`src/rtl/fetch_mem_if.sv`:
```
// Instruction-memory read port between the fetch stage and memory.
// master: memAddr/memRead out, memRdata/memReady in.
interface fetch_mem_if;
  logic [15:0] memAddr;
  logic        memRead;
  logic [15:0] memRdata;
  logic        memReady;

  modport master (
    output memAddr, memRead,
    input  memRdata, memReady
  );

  modport slave (
    input  memAddr, memRead,
    output memRdata, memReady
  );
endinterface

```
`src/rtl/fetch_unit.sv`:
```
// Fetch stage: owns pc and instruction register, reads memory on fetchReq.
// Ports: clk/reset, FSM controls (fetchReq, pcEn, operands), mem master,
// instruction/instrValid/pc/pcPlus1/fetchBusy/fetchErr.
module fetch_unit #(
  parameter logic [15:0] RESET_PC  = 16'h0000,
  parameter int unsigned MAX_WAIT  = 15,
  parameter logic [15:0] NOP_INSTR = 16'h0000
) (
  input  logic        clk,
  input  logic        reset,
  input  logic        fetchReq,
  input  logic [1:0]  pcEn,
  input  logic        condTrue,
  input  logic [15:0] jumpTarget,
  input  logic [7:0]  branchDisp,
  fetch_mem_if.master mem,
  output logic [15:0] instruction,
  output logic        instrValid,
  output logic [15:0] pc,
  output logic [15:0] pcPlus1,
  output logic        fetchBusy,
  output logic        fetchErr
);

  typedef enum logic {IDLE, REQ} state_t;

  localparam logic [7:0] LAST_WAIT = 8'(MAX_WAIT - 1);

  state_t      state_q, state_d;
  logic [7:0]  wait_cnt_q, wait_cnt_d;
  logic [15:0] pc_q, pc_d;
  logic [15:0] instr_q, instr_d;
  logic        valid_q, valid_d;
  logic        err_q, err_d;
  logic [1:0]  pend_mode_q, pend_mode_d;
  logic        pend_cond_q, pend_cond_d;
  logic [15:0] pend_tgt_q, pend_tgt_d;
  logic [7:0]  pend_disp_q, pend_disp_d;

  // Mode 00 in the pending register means "no update queued".
  logic [1:0]  eff_mode;
  logic        eff_cond;
  logic [15:0] eff_tgt;
  logic [7:0]  eff_disp;
  logic        done;

  function automatic logic [15:0] next_pc(
    input logic [1:0]  m,
    input logic        c,
    input logic [15:0] t,
    input logic [7:0]  d,
    input logic [15:0] p
  );
    logic [15:0] inc;
    inc = p + 16'd1;
    case (m)
      2'b01:   next_pc = inc;
      2'b10:   next_pc = c ? t : inc;
      2'b11:   next_pc = c ? p + {{8{d[7]}}, d} : inc;
      default: next_pc = p;
    endcase
  endfunction

  always_ff @(posedge clk or posedge reset) begin
    if (reset) begin
      state_q     <= IDLE;
      wait_cnt_q  <= 8'd0;
      pc_q        <= RESET_PC;
      instr_q     <= NOP_INSTR;
      valid_q     <= 1'b0;
      err_q       <= 1'b0;
      pend_mode_q <= 2'b00;
      pend_cond_q <= 1'b0;
      pend_tgt_q  <= 16'h0000;
      pend_disp_q <= 8'h00;
    end else begin
      state_q     <= state_d;
      wait_cnt_q  <= wait_cnt_d;
      pc_q        <= pc_d;
      instr_q     <= instr_d;
      valid_q     <= valid_d;
      err_q       <= err_d;
      pend_mode_q <= pend_mode_d;
      pend_cond_q <= pend_cond_d;
      pend_tgt_q  <= pend_tgt_d;
      pend_disp_q <= pend_disp_d;
    end
  end

  // A fresh pcEn in the completion cycle is the newest request, so it wins.
  always_comb begin
    if (pcEn != 2'b00) begin
      eff_mode = pcEn;
      eff_cond = condTrue;
      eff_tgt  = jumpTarget;
      eff_disp = branchDisp;
    end else begin
      eff_mode = pend_mode_q;
      eff_cond = pend_cond_q;
      eff_tgt  = pend_tgt_q;
      eff_disp = pend_disp_q;
    end
  end

  assign done = mem.memReady || (wait_cnt_q == LAST_WAIT);

  always_comb begin
    state_d     = state_q;
    wait_cnt_d  = wait_cnt_q;
    pc_d        = pc_q;
    instr_d     = instr_q;
    valid_d     = 1'b0;
    err_d       = err_q;
    pend_mode_d = pend_mode_q;
    pend_cond_d = pend_cond_q;
    pend_tgt_d  = pend_tgt_q;
    pend_disp_d = pend_disp_q;
    case (state_q)
      IDLE: begin
        pc_d = next_pc(pcEn, condTrue, jumpTarget, branchDisp, pc_q);
        if (fetchReq) begin
          state_d    = REQ;
          wait_cnt_d = 8'd0;
        end
      end
      REQ: begin
        if (done) begin
          state_d     = IDLE;
          valid_d     = 1'b1;
          instr_d     = mem.memReady ? mem.memRdata : NOP_INSTR;
          err_d       = err_q | ~mem.memReady;
          pc_d        = next_pc(eff_mode, eff_cond, eff_tgt, eff_disp, pc_q);
          pend_mode_d = 2'b00;
        end else begin
          wait_cnt_d = wait_cnt_q + 8'd1;
          if (pcEn != 2'b00) begin
            pend_mode_d = pcEn;
            pend_cond_d = condTrue;
            pend_tgt_d  = jumpTarget;
            pend_disp_d = branchDisp;
          end
        end
      end
      default: state_d = IDLE;
    endcase
  end

  always_comb begin
    mem.memRead = (state_q == REQ);
    mem.memAddr = (state_q == REQ) ? pc_q : 16'h0000;
    fetchBusy   = (state_q == REQ);
  end

  assign instruction = instr_q;
  assign instrValid  = valid_q;
  assign pc          = pc_q;
  assign pcPlus1     = pc_q + 16'd1;
  assign fetchErr    = err_q;

endmodule

```
`src/flat_wrapper.sv`:
```
// flat-port wrapper written by rule: the top's interface ports become plain ports
module fetch_unit_flat 
#(
  parameter logic [15:0] RESET_PC  = 16'h0000,
  parameter int unsigned MAX_WAIT  = 15,
  parameter logic [15:0] NOP_INSTR = 16'h0000
)
  (clk, reset, fetchReq, pcEn, condTrue, jumpTarget, branchDisp, instruction, instrValid, pc, pcPlus1, fetchBusy, fetchErr, mem_memAddr, mem_memRead, mem_memRdata, mem_memReady);
  fetch_mem_if mem_i ();
  input  logic clk;
  input  logic reset;
  input  logic fetchReq;
  input  logic [1:0] pcEn;
  input  logic condTrue;
  input  logic [15:0] jumpTarget;
  input  logic [7:0] branchDisp;
  output logic [15:0] instruction;
  output logic instrValid;
  output logic [15:0] pc;
  output logic [15:0] pcPlus1;
  output logic fetchBusy;
  output logic fetchErr;
  output wire logic [$bits(mem_i.memAddr)-1:0] mem_memAddr;
  output wire logic [$bits(mem_i.memRead)-1:0] mem_memRead;
  input wire logic [$bits(mem_i.memRdata)-1:0] mem_memRdata;
  input wire logic [$bits(mem_i.memReady)-1:0] mem_memReady;
  assign mem_memAddr = mem_i.memAddr;
  assign mem_memRead = mem_i.memRead;
  assign mem_i.memRdata = mem_memRdata;
  assign mem_i.memReady = mem_memReady;
  fetch_unit #(.RESET_PC(RESET_PC), .MAX_WAIT(MAX_WAIT), .NOP_INSTR(NOP_INSTR)) u_core (.clk(clk), .reset(reset), .fetchReq(fetchReq), .pcEn(pcEn), .condTrue(condTrue), .jumpTarget(jumpTarget), .branchDisp(branchDisp), .mem(mem_i), .instruction(instruction), .instrValid(instrValid), .pc(pc), .pcPlus1(pcPlus1), .fetchBusy(fetchBusy), .fetchErr(fetchErr));
endmodule
```
`config.mk`:
```
export PLATFORM = ihp-sg13g2
export DESIGN_NAME = fetch_unit_flat
export DESIGN_NICKNAME = d
export VERILOG_FILES = /design/src/rtl/fetch_mem_if.sv /design/src/rtl/fetch_unit.sv /design/src/flat_wrapper.sv
export SDC_FILE = /design/constraint.sdc
export NUM_CORES = 1
export LEC_CHECK = 0
export BUFFER_PORTS_ARGS = -buffer_cell sg13g2_buf_2
export CAP_MARGIN = 20
export CORE_ASPECT_RATIO = 0.5
export CORE_UTILIZATION = 25
export DETAILED_ROUTE_END_ITERATION = 7
export PLACE_DENSITY = 0.49
export SLEW_MARGIN = 20
export SYNTH_ARGS = -nofsm -noshare
export SYNTH_HDL_FRONTEND = slang
export SYNTH_SLANG_ARGS = --single-unit
```
`constraint.sdc`:
```
create_clock -name clk -period 4.72 [get_ports clk]
set_input_delay 0.944 -clock clk [delete_from_list [all_inputs] [get_ports clk]]
set_output_delay 0.944 -clock clk [all_outputs]
set_load 0.005 [all_outputs]
```
==> results.toml <==
[power_and_ir_drop]
pwr-share-comb_pct = 37.0
p_int_mw = 2.021
switching_share_pct = 32.20
pwr-share-clk_pct = 25.7
ir_drop_mv = 3.164
p_seq_share_pct = 37.3
powerDensity_mw_per_mm2 = 247.1
switchingPower_mw = 0.9608
leakagePower_nw = 1793

[routing]
remaining_drc_errors = 0
firstDrtPassIters = 4
wl_um = 28580
vias = 5724
post_drt_wl_per_cell_um = 31.82
dr.first_iter.drc_count = 314
dr_wl_metal4_um = 576
viasPerCell = 6.374
wl_metal3_um = 12550
drt-metal2-wl_um = 15450
ant_nets = 0

[worst_setup_path]
cp_cell_sequence = "buf_2 -> or2_1 -> buf_1 -> buf_1 -> mux2_1 -> a221oi_1 -> a21o_2 -> nor4_2 -> nor4_2 -> nor4_2 -> a221oi_1 -> o21ai_1 -> a21o_1"
r2r_end = "u_core.pc[11]$_DFFE_PP0P_"
worstSetupPathType = "input port to flip-flop"
crit_path_max_fanout = 8
worst_path_max_delay_cell = "nor4_2"
reg2reg_setup_slack_ns = 2.27
reg2reg_depth = 9
path_common_cell = "nor4_2"
cp.arrival_ns = 3.19
r2r-start = "u_core.pc[1]$_DFFE_PP0P_"
worst_path_largest_cell_delay_ns = 0.39
worst_setup_path_start_kind = "input port"
crit_required_ns = 4.82
end_kind = "flip-flop"

[placed_design]
gp_congestion = 0.4455
place_inst = 871
dp_hpwl_um = 22810
portBuffers = 114

[logic_synthesis]
yosysTopAreaCellShare_pct = 33.25
yosysSeqAreaShare_pct = 33.25
synth_warnings = 1
synth_area_leader_cell = "dfrbpq_1"
synth_cell_types = 34
synth_seq_cells = 70
synth.avg_cell_area_um2 = 13.61
syn_inst = 758
synthTopCellsByArea = "dfrbpq_1 33%, mux2_1 9.3%, nand2_1 6.0%"
ys.flop_type = "dfrbpq_1"
synth.top_cells.by_count = "85 x nand2_1, 70 x dfrbpq_1, 64 x nor2_1, 57 x a21oi_1, 54 x buf_1"
syn_nets = 805
yosysMostFrequentCell = "nand2_1"
synth_area_mm2 = 0.01031

[cts]
cts_buffer_depth = 2
cts_made_buffers = 17
clock_latency_ns = 0.22
cts_tree = "done"
clock-sinks = 70
clkTransAtPathRegs_ns = 0.02
root_buffer = "buf_16"
cts_setup_buffers = 0
post_cts_resized = 0
htree_levels = 4
cts_hold_buffers = 0

[timing]
setup_viol = 0
drv_fanout = 1
setup_tns_ns = 0
period_share_pct = 65.56
fin_crit_ns = 3.095
worst_pin_slew_ns = 0.5813
slew_viol_final = 0
maxSlewHeadroom_pct = 76.82
skew_ns = 0.007487
hold_viol = 0
rsz0062_at_grt = "false"
max_freq_mhz = 323.1

[floorplan]
initial_utilization_pct = 25.74
dieArea_mm2 = 0.05757
rows = 37
die_width_um = 322.3
die_h_um = 178.6
core_area_mm2 = 0.04008
pin_count = 115
n_tap_cell = 0

[layout]
layout.nets = 937
area_growth_pct = 17.08
drive_gt1_share_pct = 15.70
n_antenna_cell = 0
n_fill_cell = 2795
final_cells = 898

[hold_path]
hp-start = "u_core.fetchErr$_DFFE_PP0P_"
hold-path-cell-count = 2
whs_endpoint = "u_core.fetchErr$_DFFE_PP0P_"
hp-class = "flip-flop to flip-flop"

[grt]
grt-ovfl-total = 0
antenna_found_initial = 0
grt_max_degree = 17
grt.total_usage_pct = 6.538
grt_pass1_vias = 5871
grt_pass1_wl_um = 43210

[outcome]
violations = "max-fanout violations"
outcome = "finished with violations"

[run]
max_cap_violations = 0
-- cell families (layout without fill, tap and decap cells) --
logic type / Yosys count / in the layout / synth area share (%)
AOI/OAI and AO/OA: 167 / 167 / 16.69
and+or+nand+nor: 304 / 304 / 25.70
xor gates and xnor gates: 47 / 47 / 6.614
muxes: 54 / 54 / 9.517
buffers and inverters: 116 / 256 / 8.233
DFF: 70 / 70 / 33.25
-- how the worst max path moves through the flow --
stage	cells past startpoint	start	to	slack [ns]
finish	13	pcEn[1]	u_core.pc[13]$_DFFE_PP0P_	1.63
floorplan	13	pcEn[0]	u_core.pc[8]$_DFFE_PP0P_	2.14
detailed placement	13	pcEn[1]	u_core.pc[13]$_DFFE_PP0P_	1.43
global route	6	u_core.pc[0]$_DFFE_PP0P_	pcPlus1[11]	1.42
global placement	13	pcEn[1]	u_core.pc[13]$_DFFE_PP0P_	1.48
CTS	6	u_core.pc[0]$_DFFE_PP0P_	pcPlus1[11]	1.61
-- placed cells by master (no fill, tap or decap), types with 7 or more instances in the layout --
cell | netlist | layout
a221oi_1 | 19 | 19
nor3_1 | 25 | 25
nand4_1 | 9 | 9
nand3_1 | 36 | 36
buf_2 | 12 | 114
inv_1 | 46 | 56
xnor2_1 | 34 | 34
buf_16 | 1 | 17
mux2_1 | 53 | 53
a22oi_1 | 23 | 23
and2_1 | 35 | 35
buf_1 | 54 | 69
o21ai_1 | 52 | 52
a21o_1 | 14 | 14
nor2_1 | 64 | 64
a21oi_1 | 57 | 57
nor2b_1 | 7 | 7
xor2_1 | 13 | 13
nand2b_1 | 10 | 10
dfrbpq_1 | 70 | 70
nand2_1 | 85 | 85
-- state kept, by name, indices dropped and copies added, names as in the netlist --
register and flops:
u_core.pend_cond_q 1, u_core.fetchErr 1, u_core.pend_disp_q 8, u_core.pend_mode_q 2, u_core.wait_cnt_q 8, u_core.pc 16
u_core.fetchBusy 1, u_core.instrValid 1, u_core.pend_tgt_q 16, u_core.instruction 16
-- critical path: cells and delay by family --
| family | cells | cell delay [ns] |
|---|---|---|
| simple gates | 4 | 0.79 |
| compound gates | 5 | 0.72 |
| buf+inv | 3 | 0.48 |
| mux | 1 | 0.26 |
-- per-stage QoR --
stage | power, mW | utilization [%] | cell area [um^2] | worst slack (ns) | hold slack [ns]
2_1_floorplan | 1.825 | - | 10310 | 2.144 | 0.2670
3_3_place_gp | 2.216 | 28.07 | 11250 | 1.476 | 0.2753
3_5_place_dp | 2.220 | 28.07 | 11250 | 1.430 | 0.2791
4_1_cts | 2.999 | 30.13 | 12080 | 1.612 | 0.2881
5_1_grt | 3.157 | 30.13 | 12080 | 1.422 | 0.3153
6_report | 2.984 | 30.13 | 12080 | 1.625 | 0.2865
-- power groups by stage --
| stage | clock network, mW | registers (mW) | logic (mW) |
|---|---|---|---|
| after global routing | 0.800 | 1.13 | 1.23 |
| after floorplan | 0 | 1.07 | 0.752 |
| after CTS | 0.776 | 1.11 | 1.11 |
| after global placement | 0 | 1.12 | 1.10 |
| after detailed placement | 0 | 1.12 | 1.10 |
| final | 0.766 | 1.11 | 1.10 |
-- metal layers --
layer | part of all wire (%) | vias up | global-route usage [%]
Metal5 | 0.0035 | - | 0
Metal3 | 44 | 111 | 10.50
Metal4 | 2.0 | 2 | 0.09130
Metal2 | 54 | 2688 | 16.17
Metal1 | - | 2923 | -
-- area by class of cell --
class,count,area (um^2),area share (%)
clock buffers,17,771.1,6.385
clock inverters,10,54.43,0.4507
inverters,46,250.4,2.073
multi-input cells,572,6037,49.99
flip-flops and latches,70,3429,28.40
repair buffers,183,1535,12.71
Power figures use the tool's default switching activity.
